[config.mk]
export PLATFORM = asap7
export DESIGN_NAME = stream_fifo_flat
export DESIGN_NICKNAME = d
export VERILOG_FILES = /design/src/rtl/stream_fifo_if.sv /design/src/rtl/stream_fifo.sv /design/src/flat_wrapper.sv
export SDC_FILE = /design/constraint.sdc
export NUM_CORES = 1
export LEC_CHECK = 0
export ABC_AREA = 1
export ABC_CLOCK_PERIOD_IN_PS = 390
export BUFFER_PORTS_ARGS = -buffer_cell BUFx2_ASAP7_75t_R
export CAP_MARGIN = 10
export CORE_MARGIN = 1.5
export CORE_UTILIZATION = 45
export CORNER = TC
export DETAILED_ROUTE_END_ITERATION = 12
export SETUP_SLACK_MARGIN = 20.0
export SYNTH_ARGS = -nofsm -noshare
export SYNTH_HDL_FRONTEND = slang
export SYNTH_SLANG_ARGS = --single-unit
[constraint.sdc]
# times in ps, capacitances in fF
create_clock -name clk -period 390 [get_ports clk]
set_input_delay 39 -clock clk [delete_from_list [all_inputs] [get_ports clk]]
set_output_delay 39 -clock clk [all_outputs]
set_load 1 [all_outputs]
[src/rtl/stream_fifo_if.sv]
// Handshake bundle between a stream producer/consumer pair and stream_fifo.
// Write side, read side and status flags share one interface.
interface stream_fifo_if #(
  parameter int WIDTH = 13,
  parameter int DEPTH = 16
);
  localparam int AW = $clog2(DEPTH);

  logic             flush;
  logic [WIDTH-1:0] in;
  logic             in_valid;
  logic             in_ready;
  logic [WIDTH-1:0] out;
  logic             out_valid;
  logic             out_ready;
  logic             out_last;
  logic [AW:0]      count;
  logic             full;
  logic             almost_full;
  logic             overflow;

  modport master (
    output flush, in, in_valid, out_ready,
    input  in_ready, out, out_valid, out_last, count, full, almost_full, overflow
  );

  modport slave (
    input  flush, in, in_valid, out_ready,
    output in_ready, out, out_valid, out_last, count, full, almost_full, overflow
  );
endinterface

[src/rtl/stream_fifo.sv]
// First-word-fall-through FIFO for coefficient streams, with backpressure,
// occupancy count, almost-full flag, synchronous flush and sticky overflow.
module stream_fifo #(
  parameter int WIDTH        = 13,
  parameter int DEPTH        = 16,
  parameter int AFULL_THRESH = DEPTH - 2
) (
  input  logic          clk,
  input  logic          resetn,
  stream_fifo_if.slave  bus
);
  localparam int          AW      = $clog2(DEPTH);
  localparam logic [AW:0] ONE     = (AW+1)'(1);
  localparam logic [AW:0] AFULL_C = (AW+1)'(AFULL_THRESH);

  logic [WIDTH-1:0] mem_q [DEPTH];
  logic [AW:0]      wp_q, wp_d;
  logic [AW:0]      rp_q, rp_d;
  logic [AW:0]      count_q, count_d;
  logic             overflow_q, overflow_d;
  logic             full, empty, push, pop;

  // Pointers carry one extra wrap bit so full and empty are distinguishable.
  assign empty = (wp_q == rp_q);
  assign full  = (wp_q[AW] != rp_q[AW]) && (wp_q[AW-1:0] == rp_q[AW-1:0]);
  assign push  = bus.in_valid && !full;
  assign pop   = !empty && bus.out_ready;

  always_comb begin
    wp_d       = wp_q;
    rp_d       = rp_q;
    count_d    = count_q;
    overflow_d = overflow_q | (bus.in_valid & full);
    if (bus.flush) begin
      wp_d    = '0;
      rp_d    = '0;
      count_d = '0;
    end else begin
      if (push) wp_d = wp_q + ONE;
      if (pop)  rp_d = rp_q + ONE;
      case ({push, pop})
        2'b10:   count_d = count_q + ONE;
        2'b01:   count_d = count_q - ONE;
        default: count_d = count_q;
      endcase
    end
  end

  always_ff @(posedge clk) begin
    if (!resetn) begin
      wp_q       <= '0;
      rp_q       <= '0;
      count_q    <= '0;
      overflow_q <= 1'b0;
    end else begin
      wp_q       <= wp_d;
      rp_q       <= rp_d;
      count_q    <= count_d;
      overflow_q <= overflow_d;
    end
  end

  // Storage is deliberately left unreset; only the pointers define validity.
  always_ff @(posedge clk) begin
    if (push && !bus.flush) mem_q[wp_q[AW-1:0]] <= bus.in;
  end

  assign bus.in_ready    = !full;
  assign bus.out         = mem_q[rp_q[AW-1:0]];
  assign bus.out_valid   = !empty;
  assign bus.out_last    = (count_q == ONE);
  assign bus.count       = count_q;
  assign bus.full        = full;
  assign bus.almost_full = (count_q >= AFULL_C);
  assign bus.overflow    = overflow_q;
endmodule

[src/flat_wrapper.sv]
// flat-port wrapper written by rule: the top's interface ports become plain ports
module stream_fifo_flat 
#(
  parameter int WIDTH        = 13,
  parameter int DEPTH        = 16,
  parameter int AFULL_THRESH = DEPTH - 2
)
  (clk, resetn, bus_flush, bus_in, bus_in_valid, bus_out_ready, bus_in_ready, bus_out, bus_out_valid, bus_out_last, bus_count, bus_full, bus_almost_full, bus_overflow);
  stream_fifo_if #(.WIDTH(WIDTH), .DEPTH(DEPTH)) bus_i ();
  input  logic clk;
  input  logic resetn;
  input wire logic [$bits(bus_i.flush)-1:0] bus_flush;
  input wire logic [$bits(bus_i.in)-1:0] bus_in;
  input wire logic [$bits(bus_i.in_valid)-1:0] bus_in_valid;
  input wire logic [$bits(bus_i.out_ready)-1:0] bus_out_ready;
  output wire logic [$bits(bus_i.in_ready)-1:0] bus_in_ready;
  output wire logic [$bits(bus_i.out)-1:0] bus_out;
  output wire logic [$bits(bus_i.out_valid)-1:0] bus_out_valid;
  output wire logic [$bits(bus_i.out_last)-1:0] bus_out_last;
  output wire logic [$bits(bus_i.count)-1:0] bus_count;
  output wire logic [$bits(bus_i.full)-1:0] bus_full;
  output wire logic [$bits(bus_i.almost_full)-1:0] bus_almost_full;
  output wire logic [$bits(bus_i.overflow)-1:0] bus_overflow;
  assign bus_i.flush = bus_flush;
  assign bus_i.in = bus_in;
  assign bus_i.in_valid = bus_in_valid;
  assign bus_i.out_ready = bus_out_ready;
  assign bus_in_ready = bus_i.in_ready;
  assign bus_out = bus_i.out;
  assign bus_out_valid = bus_i.out_valid;
  assign bus_out_last = bus_i.out_last;
  assign bus_count = bus_i.count;
  assign bus_full = bus_i.full;
  assign bus_almost_full = bus_i.almost_full;
  assign bus_overflow = bus_i.overflow;
  stream_fifo #(.WIDTH(WIDTH), .DEPTH(DEPTH), .AFULL_THRESH(AFULL_THRESH)) u_core (.clk(clk), .resetn(resetn), .bus(bus_i));
endmodule
## Yosys cells after proc, flatten, opt, wreduce, memory -nomap -nowiden

Memory sizes are Yosys's and may differ from the RTL's. A register that Yosys moved wholly into a read port is not among the register bits.
Index checks and enable logic that the tools add are counted.

- Input bits: 18
- Memories: 1
- Output and inout port bits: 24
- Word-level logic and storage cells: 33
- RAM bits: 208
- Flip-flop bits (word level): 16

Memories:

| memory | depth | width | read ports | clocked after memory_dff | write ports | RTL line | source |
|---|---|---|---|---|---|---|---|
| u_core.mem_q | 16 | 13 | 1 | 1 | 1 | stream_fifo.sv:16 | `logic [WIDTH-1:0] mem_q [DEPTH];` |

- Multiplexer cells: 5
- Add/sub/neg operators: 4
- Bitwise logic cells: 3
- Equality and inequality tests: 6
- Order comparisons: 1
- Reduce and logical (&&, ||, !) cells: 9

Operators by type and width:

| cell | number |
|---|---|
| 5-bit by 1-bit adder with 5-bit output, second input constant | 3 |
| 5-bit one-hot mux with 2 select lines | 1 |
| 4-bit two-way mux | 2 |
| 5-bit by 1-bit equality test with 1-bit output, second input constant | 1 |
| 5-bit equality test | 1 |
| 5-bit by 4-bit >= comparator with 1-bit output, second input constant | 1 |
| 5-bit by 1-bit subtractor with 5-bit output, second input constant | 1 |
| 4-bit equality test | 1 |
| 1-bit logical AND | 4 |
| 1-bit logical NOT | 3 |
| 2-bit by 1-bit equality test with 1-bit output, second input constant | 1 |
| 2-bit equality test, second input constant | 1 |
| 1-bit two-way mux | 2 |
| 2-bit nonzero test | 1 |
| 2-bit OR reduction | 1 |
| 1-bit bitwise AND | 1 |
| 1-bit inequality test | 1 |
| 1-bit NOT | 1 |
| 1-bit bitwise OR | 1 |

## Depth between registers and ports, before layout

Gate-level depths: netlist (run 1).

- Word-level depth: 7
- Mapped depth: 11
- Depth with buffers taken out: 8

## Worst setup path before layout (run 1)

Ideal clock, no wire load.

- Path type: register -> register
- Start point: reg u_core.rp_q[0]
- End point: mem u_core.mem_q[15][10]
- Period minus slack after synthesis: 310.2 ps
- Cell stages (with the launch flop): 11
- Buffers on the path: 3
- Path slack: 79.8 ps
- Required time: 368.8 ps
- Arrival: 289.0 ps
- Library setup time: 21.2 ps
- Cell sequence: DFFHQNx1 > XNOR2x1 > NAND2x2 > NOR2x2 > AOI21x1 > BUFx6f > AND3x1 > BUFx6f > BUFx12f > NAND2x1 > OAI21x1

- Word-level cells in the longest chain between the ends: 7

RTL lines:

| item | RTL line | source |
|---|---|---|
| start, declared | stream_fifo.sv:18 | `logic [AW:0] rp_q, rp_d;` |
| start signal, assigned | stream_fifo.sv:57 | `rp_q <= rp_d;` |
| 4-bit equality test | stream_fifo.sv:25 | `assign full = (wp_q[AW] != rp_q[AW]) && (wp_q[AW-1:0] == rp_q[AW-1:0]);` |
| 1-bit logical AND | stream_fifo.sv:25 |  |
| 1-bit logical NOT | stream_fifo.sv:26 | `assign push = bus.in_valid && !full;` |
| 1-bit logical AND | stream_fifo.sv:26 |  |
| 1-bit logical AND | stream_fifo.sv:65 | `if (push && !bus.flush) mem_q[wp_q[AW-1:0]] <= bus.in;` |
| 1-bit two-way mux | stream_fifo.sv:65 |  |
| 1-bit two-way mux (not written as such) | stream_fifo.sv:65 |  |
| end, declared | stream_fifo.sv:16 |  |

Every way passes these cells.

==> flow_metrics.tcl, run 1 <==
set metrics [dict create \
    pwr_density_cell_nw_per_um2 7900 \
    period_minus_slack_ps 421 \
    vdd_drop_max_v 0.00278 \
    placed_area_um2 174 \
    worstSetupEndpointType "output pin" \
    grt_pass1_wl_um 6800 \
    sequentialPowerShare_pct 50.2 \
    die_w_um 22.7 \
    drtIter0Drc 257 \
    crit_fanout 8 \
    vias_per_cell 8.00 \
    placement.io_buffers 41 \
    synth_top_area_share_pct 38.2 \
    skew_ps 6.50 \
    arrival_ps 382 \
    synth_top_area_cell "DFFHQNx1" \
    drc 0 \
    syn_avg_cell_area_um2 0.122 \
    dp_cells 1518 \
    maxCapViolCount 0 \
    fin_tns_setup_ps -369 \
    core_um2 381 \
    htreeDepth 1 \
    violations "setup timing" \
    finalNonFillerCells 1652 \
    power.internal_mw 1.14 \
    combPwrFrac_pct 12.0 \
    switching_power_mw 0.370 \
    final-seq-area_um2 66.6 \
    cts_tree "built" \
    numCtsBuffers 29 \
    synthesis.nets 1448 \
    antennaDiodeCount 0 \
    path_clk_slew_ps 17 \
    drt-wirelength-per-cell_um 2.87 \
    timing.rr.start "u_core.wp_q[2]" \
    fill_cells 2006 \
    drtAntennaViolNets 0 \
    holdCritStartpoint "resetn" \
    final_hold_viol_count 0 \
    grt_max_degree 54 \
    dieArea_um2 514 \
    place.gp.congestion 0.560 \
    nets 1507 \
    grt_overflow 0 \
    setup_slack_ps -30.9 \
    fmax_mhz 2380 \
    syn_area_um2 174 \
    power.leakage_nw 200 \
    clock_path_buffers 3 \
    cts_sinks 228 \
    grt_use_total_pct 10.6 \
    p_sw_share_pct 24.5 \
    maxSlewViolCount 0 \
    synth_area_leaders "DFFHQNx1 (38%), AO21x1 (22%), NAND2x1 (11%)" \
    hpwl_um 2720 \
    pwr-share-clk_pct 37.9 \
    grt_pass1_vias 11403 \
    multiInputGateArea_um2 93.9 \
    fin_crit_sh_pct 108 \
    fin_area_um2 191 \
    vias 13214 \
    yosys_warnings 1 \
    root_buffer "BUFx4" \
    dr.pass1.iters 4 \
    ys_ff_latch 228 \
    clk_latency_ps 104 \
    status "finished, violations left" \
    rsz0062_at_grt "true" \
    max-slew-margin-rel_pct 40.1 \
    rows 72 \
    ys_seq_area_share_pct 38.2 \
    drt_wl_total_um 4740 \
    worstMarginPinSlew_ps 192 \
    final_util_pct 50.1 \
    synthCells 1430 \
    fin_total_pwr_mw 1.51 \
    setup_violations 13 \
    syn_to_final_growth_pct 9.74 \
    die_h_um 22.7 \
    hp-class "in2reg" \
    startpoint_type "flip-flop" \
    crit_type "reg2out" \
    required_ps 351 \
    io_pins 42 \
    start_util_pct 45.7 \
    synth_cell_type_count 27 \
    drive_gt1_share_pct 18.6 \
]
[sequential cells by signal (all words and copies together), names as in the netlist, named ones only]
| name | flops |
|---|---|
| u_core.mem_q | 208 |
| u_core.bus.count | 5 |
| u_core.rp_q | 5 |
| u_core.wp_q | 5 |
| u_core.bus.overflow | 1 |
[power groups by stage]
stage | clock [mW] | sequential [mW] | combinational [mW]
6_report | 0.571 | 0.757 | 0.181
5_1_grt | 0.597 | 0.757 | 0.189
4_1_cts | 0.574 | 0.757 | 0.177
3_5_place_dp | 0 | 0.779 | 0.163
3_3_place_gp | 0 | 0.779 | 0.162
2_1_floorplan | 0 | 0.776 | 0.135
[Yosys cell counts]
cell and instances:
XNOR2x1 4, INVx1 45, NAND2x2 6, OAI21x1 46, OR3x1 131, NOR2x2 1, OR4x1 52, INVx2 2
AOI21x1 11, AND2x2 19, OR2x2 1, NOR2x1 24, AO21x1 446, NAND2x1 221, AND3x1 15, BUFx4f 3
AND5x1 1, NAND3x1 3, OA21x2 12, BUFx6f 11, AOI211x1 1, BUFx12f 2, DFFHQNx1 228, NOR3x1 6
BUFx2 121, XOR2x2 14, BUFx3 4
[layout make-up]
type | count | share of cell area, %
Multi-Input combinational cell | 1014 | 49.1
Clock inverter | 1 | 0.0611
Tap cell | 144 | 2.20
Sequential cell | 228 | 34.8
Inverter | 47 | 1.21
Timing Repair Buffer | 167 | 8.90
Timing Repair inverter | 2 | 0.122
Clock buffer | 49 | 3.53
[layer usage]
metal	track usage, %	wire length (um)	part of all wire, %
M2	25.4	1840	39
M3	22.0	2340	49
M4	2.21	474	10
M5	1.50	90	1.9
M6	0	0	0
M7	0	0	0
[through the flow]
stage	hold WS (ps)	worst slack, ps
6_report	6.79	-30.9
2_1_floorplan	43.4	79.8
3_3_place_gp	50.8	46.3
4_1_cts	1.42	-27.8
3_5_place_dp	51.2	40.2
5_1_grt	0.812	-43.2
[critical path, stage by stage (launching register included)]
cell	delay, ps
DFFHQNx3	67
BUFx12f	26
INVx11	13
BUFx12f	21
AO21x1	24
AO21x1	24
AO21x1	24
AO21x1	30
OAI21x1	12
BUFx3	25
[cells in the final DEF, fill, tap and decap left out, types with 2 or more instances in the layout]
cell and instances:
BUFx2 103, DFFHQNx2 3, BUFx16f 3, INVx2 2
OR4x1 52, XOR2x2 14, NOR2x1 24, OAI21x1 46
BUFx6f 14, BUFx8 27, OR3x1 131, BUFx4 4
XNOR2x1 4, BUFx10 3, INVx6 2, AND3x1 15
AOI21x1 11, NAND3x1 3, OA21x2 12, BUFx4f 5
NAND2x2 6, AND2x2 19, BUFx12f 11, AO21x1 445
NAND2x1 221, INVx1 43, NOR3x1 6, BUFx3 46
DFFHQNx1 224
[logic make-up (layout without fill, tap and decap cells)]
family | after synthesis | count (layout) | synth area share, %
AND/OR/NAND/NOR | 480 | 480 | 25.2
AO/OA/AOI/OAI | 516 | 516 | 27.0
buffers and inverters | 188 | 266 | 7.89
XOR/XNOR | 18 | 18 | 1.69
flip-flops | 228 | 228 | 38.2
[worst paths after layout]
| path | endpoint | cells after the start | slack [ps] |
|---|---|---|---|
| max | bus_out[3] | 9 | -31 |
| min | u_core.bus.overflow | 5 | 7 |
| min reg2reg | u_core.mem_q[15][1] | 1 | 51 |
| max reg2reg | u_core.mem_q[0][5] | 8 | 29 |
[timing repair]
item	CTS	global route
resized for setup	49	36
hold buffers	59	0
gates cloned	7	6
pin swaps	4	14
endpoints found under the hold margin	38	0
endpoints found under the setup margin	14	18
setup buffers	8	4
Note: power is estimated with default switching activity, not from simulation.
==> run 2: changes to the inputs <==
--- a/config.mk
+++ b/config.mk
@@ -6,7 +6,7 @@
 export NUM_CORES = 1
 export LEC_CHECK = 0
 export ABC_AREA = 1
-export ABC_CLOCK_PERIOD_IN_PS = 390
+export ABC_CLOCK_PERIOD_IN_PS = 450
 export BUFFER_PORTS_ARGS = -buffer_cell BUFx2_ASAP7_75t_R
 export CAP_MARGIN = 10
 export CORE_MARGIN = 1.5
@@ -17,3 +17,4 @@
 export SYNTH_ARGS = -nofsm -noshare
 export SYNTH_HDL_FRONTEND = slang
 export SYNTH_SLANG_ARGS = --single-unit
+export TNS_END_PERCENT = 50
==> constraint.sdc (replaced) <==
# times in ps, capacitances in fF
create_clock -name clk -period 450 [get_ports clk]
set_input_delay 45 -clock clk [delete_from_list [all_inputs] [get_ports clk]]
set_output_delay 45 -clock clk [all_outputs]
set_load 1 [all_outputs]
==> flow_metrics.tcl, run 2 (synthesis gave the netlist of run 1 again) <==
set metrics [dict create \
    combPwrFrac_pct 11.3 \
    grt_max_degree 79 \
    arrival_ps 415 \
    placed_area_um2 173 \
    sequentialPowerShare_pct 48.5 \
    pwr-share-clk_pct 40.3 \
    syn_to_final_growth_pct 7.98 \
    fin_crit_sh_pct 102 \
    worstSetupEndpointType "output pin" \
    root_buffer "BUFx4" \
    setup_slack_ps -10.4 \
    vias 13217 \
    rows 72 \
    die_w_um 22.7 \
    final_cell_mix "AO21x1 (443), DFFHQNx1 (226), NAND2x1 (221), OR3x1 (131), BUFx2 (98)" \
    skew_ps 4.76 \
    final_hold_viol_count 0 \
    drt_wl_total_um 4770 \
    dp_slack_ps 87.0 \
    nets 1471 \
    crit_type "reg2out" \
    pwr_density_cell_nw_per_um2 7210 \
    path_clk_slew_ps 16 \
    largest_register_ffs 208 \
    start_util_pct 45.7 \
    clk_latency_ps 105 \
    drive_gt1_share_pct 16.9 \
    status "finished, violations left" \
    crit_top_cell "AO21x1" \
    htreeDepth 1 \
    drtIter0Drc 278 \
    violations "setup timing" \
    grt_pass1_wl_um 6830 \
    cp.buffers_inverters 2 \
    clock_path_buffers 3 \
    hp-class "in2reg" \
    startpoint_type "flip-flop" \
    power.leakage_nw 193 \
    power.internal_mw 1.03 \
    die_h_um 22.7 \
    maxSlewViolCount 0 \
    critPathMaxStageDelay_ps 77 \
    crit_chain "BUFx12f -> AO21x1 -> AO21x1 -> AO21x1 -> AO21x1 -> NAND2x1 -> BUFx2" \
    cts_tree "built" \
    maxCapViolCount 0 \
    io_pins 42 \
    fmax_mhz 2170 \
    vdd_drop_max_v 0.00233 \
    required_ps 405 \
    drt-wirelength-per-cell_um 2.94 \
    grt_pass1_vias 11177 \
    crit_family "compound AO/OA/AOI/OAI gates" \
    grt_overflow 0 \
    dieArea_um2 514 \
    hold_depth 4 \
    crit_fanout 52 \
    drtAntennaViolNets 0 \
    max-slew-margin-rel_pct 26.1 \
    drc 0 \
    fin_area_um2 188 \
    numCtsBuffers 29 \
    worstMarginPinSlew_ps 236 \
    final_common_cell "AO21x1" \
    core_um2 381 \
    antennaDiodeCount 0 \
    cts_sinks 228 \
    rsz0062_at_grt "true" \
    p_sw_share_pct 24.3 \
    hpwl_um 2610 \
    fill_cells 1979 \
    dr.pass1.iters 4 \
    place.gp.congestion 0.567 \
    path_depth 7 \
    vias_per_cell 8.16 \
    placement.io_buffers 41 \
    setup_violations 13 \
    reg2regPathDepth 8 \
    period_minus_slack_ps 460 \
    grt_use_total_pct 10.7 \
    final_util_pct 49.3 \
    cpMaxStageDelayCell "DFFHQNx2" \
    switching_power_mw 0.329 \
]
run 2: worst paths after layout:
kind | start | endpoint | slack (ps)
hold / removal | bus_flush | u_core.bus.count[0] | 4
setup / recovery | flip-flop | bus_out[4] | -10
hold reg to reg | u_core.mem_q[15][12] | u_core.mem_q[15][12] | 52
setup reg to reg | u_core.wp_q[2] | u_core.mem_q[7][4] | 60
run 2: final cells by class:
class                   count  area [um^2]  share of cell area [%]
clock inverters             2        0.190                   0.101
well taps                 144         4.20                    2.23
multi-input cells        1014         93.9                    50.0
repair inverters            2        0.146                  0.0776
clock buffers              52         7.60                    4.04
inverters                  47         2.26                    1.20
repair buffers            131         13.2                    7.00
flip-flops and latches    228         66.5                    35.4
run 2: timing repair:
| item | in CTS | in global routing |
|---|---|---|
| setup buffers | 4 | 3 |
| setup endpoints to repair | 13 | 13 |
| pin swaps | 0 | 8 |
| hold endpoints to repair | 29 | 8 |
| hold buffers | 41 | 7 |
| resized for setup | 26 | 19 |
| gates cloned | 6 | 3 |
run 2: through the flow:
step | hold slack, ps | cells | power (mW) | TNS [ps]
global placement | 51.2 | 1502 | 0.815 | 0
CTS | 0.0208 | 1607 | 1.35 | 0
finish | 4.05 | 1620 | 1.35 | -79.6
global route | 0.651 | 1620 | 1.39 | -201
detailed placement | 51.6 | 1502 | 0.816 | 0
floorplan | 49.2 | 1430 | 0.790 | 0
run 2: power by group through the flow:
stage	Combinational, mW	Sequential (mW)	Clock (mW)
after floorplan	0.117	0.673	0
after global routing	0.159	0.657	0.570
after global placement	0.140	0.675	0
final	0.153	0.656	0.545
after detailed placement	0.140	0.676	0
after CTS	0.150	0.656	0.546
run 2: worst reg2reg max path, stage delays in order, from the launching register on:
cell and delay [ps]:
DFFHQNx1 76, XNOR2x1 35, NAND2x2 18, NOR2x2 17, AOI21x1 33, NAND2x2 18, BUFx6f 29, OR3x1 134
NAND2x1 15
run 2: layer usage:
| layer | up-vias | GRT usage (%) | wire, um | part of all wire, % |
|---|---|---|---|---|
| M1 | 4942 | - | - | - |
| M7 | - | 0 | 0 | 0 |
| M4 | 85 | 2.70 | 534 | 11 |
| M3 | 891 | 21.3 | 2300 | 48 |
| M6 | 0 | 0 | 0 | 0 |
| M5 | 0 | 1.66 | 107 | 2.2 |
| M2 | 7299 | 26.3 | 1830 | 38 |
==> run 3: changes to the inputs <==
--- a/config.mk
+++ b/config.mk
@@ -7,14 +7,14 @@
 export LEC_CHECK = 0
 export ABC_AREA = 1
 export ABC_CLOCK_PERIOD_IN_PS = 450
-export BUFFER_PORTS_ARGS = -buffer_cell BUFx2_ASAP7_75t_R
 export CAP_MARGIN = 10
 export CORE_MARGIN = 1.5
 export CORE_UTILIZATION = 45
 export CORNER = TC
 export DETAILED_ROUTE_END_ITERATION = 12
+export DONT_BUFFER_PORTS = 1
 export SETUP_SLACK_MARGIN = 20.0
+export SKIP_LAST_GASP = 1
 export SYNTH_ARGS = -nofsm -noshare
 export SYNTH_HDL_FRONTEND = slang
 export SYNTH_SLANG_ARGS = --single-unit
-export TNS_END_PERCENT = 50
==> flow_metrics.tcl, run 3 (synthesis gave the netlist of run 1 again) <==
set metrics [dict create \
    fmax_mhz 2360 \
    setup_violations 0 \
    dp_cells 1466 \
    drc 0 \
    dr.pass1.iters 4 \
    drtIter0Drc 234 \
    final_cell_mix "AO21x1 (445), DFFHQNx1 (226), NAND2x1 (221), OR3x1 (131), BUFx2 (99)" \
    grt_use_total_pct 10.6 \
    maxCapViolCount 0 \
    fin_area_um2 187 \
    clock_path_buffers 3 \
    vdd_drop_max_v 0.00179 \
    cts_sinks 228 \
    final_common_cell "AO21x1" \
    placed_area_um2 170 \
    path_clk_slew_ps 17 \
    max-slew-margin-rel_pct 37.2 \
    required_ps 405 \
    pwr-share-clk_pct 37.2 \
    dp_slack_ps 69.9 \
    drt-wirelength-per-cell_um 3.02 \
    vias 13295 \
    drt_wl_total_um 4870 \
    htreeDepth 1 \
    grt_overflow 0 \
    grt_max_degree 105 \
    cp.buffers_inverters 3 \
    maxSlewViolCount 0 \
    nets 1471 \
    dr_wl_m3_um 2340 \
    rsz0062_at_grt "true" \
    crit_chain "BUFx12f -> BUFx12f -> BUFx24 -> AO21x1 -> AO21x1 -> AO21x1 -> AO21x1 -> OAI21x1" \
    crit_type "reg2out" \
    io_pins 42 \
    vias_per_cell 8.23 \
    combPwrFrac_pct 11.4 \
    setup_slack_ps 26.2 \
    holdCritStartpoint "bus_in[2]" \
    fin_crit_sh_pct 94.2 \
    fin_tns_setup_ps 0 \
    worstMarginPinSlew_ps 201 \
    status "finished clean" \
    power.leakage_nw 193 \
    clk_latency_ps 102 \
    final_hold_viol_count 0 \
    grt_pass1_vias 11239 \
    cpMaxStageDelayCell "DFFHQNx3" \
    p_sw_share_pct 24.5 \
    grt_pass1_wl_um 6750 \
    skew_ps 7.70 \
    drt-m2-wl_um 1890 \
    die_w_um 22.7 \
    cts_tree "built" \
    startpoint_type "flip-flop" \
    start_util_pct 45.7 \
    arrival_ps 379 \
    dr_wl_m4_um 526 \
    dieArea_um2 514 \
    die_h_um 22.7 \
    antennaDiodeCount 0 \
    crit_fanout 7 \
    drtAntennaViolNets 0 \
    place.gp.congestion 0.562 \
    placement.io_buffers 0 \
    numCtsBuffers 28 \
    root_buffer "BUFx4" \
    worstSetupEndpointType "output pin" \
    critPathMaxStageDelay_ps 80 \
    hpwl_um 2620 \
    sequentialPowerShare_pct 51.5 \
    crit_family "compound AO/OA/AOI/OAI gates" \
    period_minus_slack_ps 424 \
    power.internal_mw 0.963 \
    largest_register_ffs 208 \
    crit_top_cell "AO21x1" \
    finalNonFillerCells 1616 \
    syn_to_final_growth_pct 7.44 \
    core_um2 381 \
    rows 72 \
    pwr_density_cell_nw_per_um2 6820 \
    switching_power_mw 0.313 \
    drive_gt1_share_pct 16.5 \
    hp-class "in2reg" \
    timing.rr.start "u_core.wp_q[1]" \
]
## run 3: per-stage QoR
step / power [mW] / hold slack [ps] / utilization, %
2_1_floorplan: 0.790 / 49.2 / -
3_3_place_gp: 0.803 / 50.4 / 44.7
3_5_place_dp: 0.804 / 51.2 / 44.7
4_1_cts: 1.27 / 0.969 / 47.9
5_1_grt: 1.30 / 0.114 / 49.1
6_report: 1.28 / 6.02 / 49.1
## run 3: area by class of cell
cell class | instances | area [um^2]
Clock buffer | 49 | 6.49
Fill cell | 2021 | 194
Inverter | 47 | 2.27
Multi-Input combinational cell | 1014 | 93.9
Sequential cell | 228 | 66.5
Tap cell | 144 | 4.20
Timing Repair Buffer | 133 | 13.5
Timing Repair inverter | 1 | 0.117
## run 3: what timing repair did
item	CTS	global route
hold buffers	80	3
gates cloned	0	11
endpoints found under the setup margin	13	13
pin swaps	0	20
setup buffers	0	7
resized for setup	7	25
hold endpoints to repair	43	4
## run 3: worst register-to-register path: stages, from the launching register on
cell      delay, ps
DFFHQNx1         85
XNOR2x1          40
NAND2x2          17
NOR2x2           15
AOI21x1          46
AND3x1           41
BUFx3            46
NAND2x1          44
BUFx2            25
OAI21x1           8
BUFx2            23
## run 3: power groups by stage
| stage | clock [mW] | sequential [mW] | combinational, mW |
|---|---|---|---|
| 2_1_floorplan | 0 | 0.673 | 0.117 |
| 3_3_place_gp | 0 | 0.675 | 0.128 |
| 3_5_place_dp | 0 | 0.676 | 0.128 |
| 4_1_cts | 0.476 | 0.657 | 0.138 |
| 5_1_grt | 0.495 | 0.657 | 0.151 |
| 6_report | 0.474 | 0.656 | 0.145 |
## run 3: final timing paths
kind	to	slack, ps	cells past startpoint
max reg2reg	u_core.mem_q[5][9]	46	10
min reg2reg	u_core.mem_q[15][8]	51	1
max	bus_out[6]	26	8
min	u_core.mem_q[15][2]	6	5
## run 3: layer usage
layer  share of wire [%]  vias up  GRT usage (%)
M1                     -     4938              -
M2                    39     7401           26.0
M3                    48      864           21.2
M4                    11       92           2.36
M5                   2.4        0           1.62
M6                     0        0              0
M7                     0        -              0
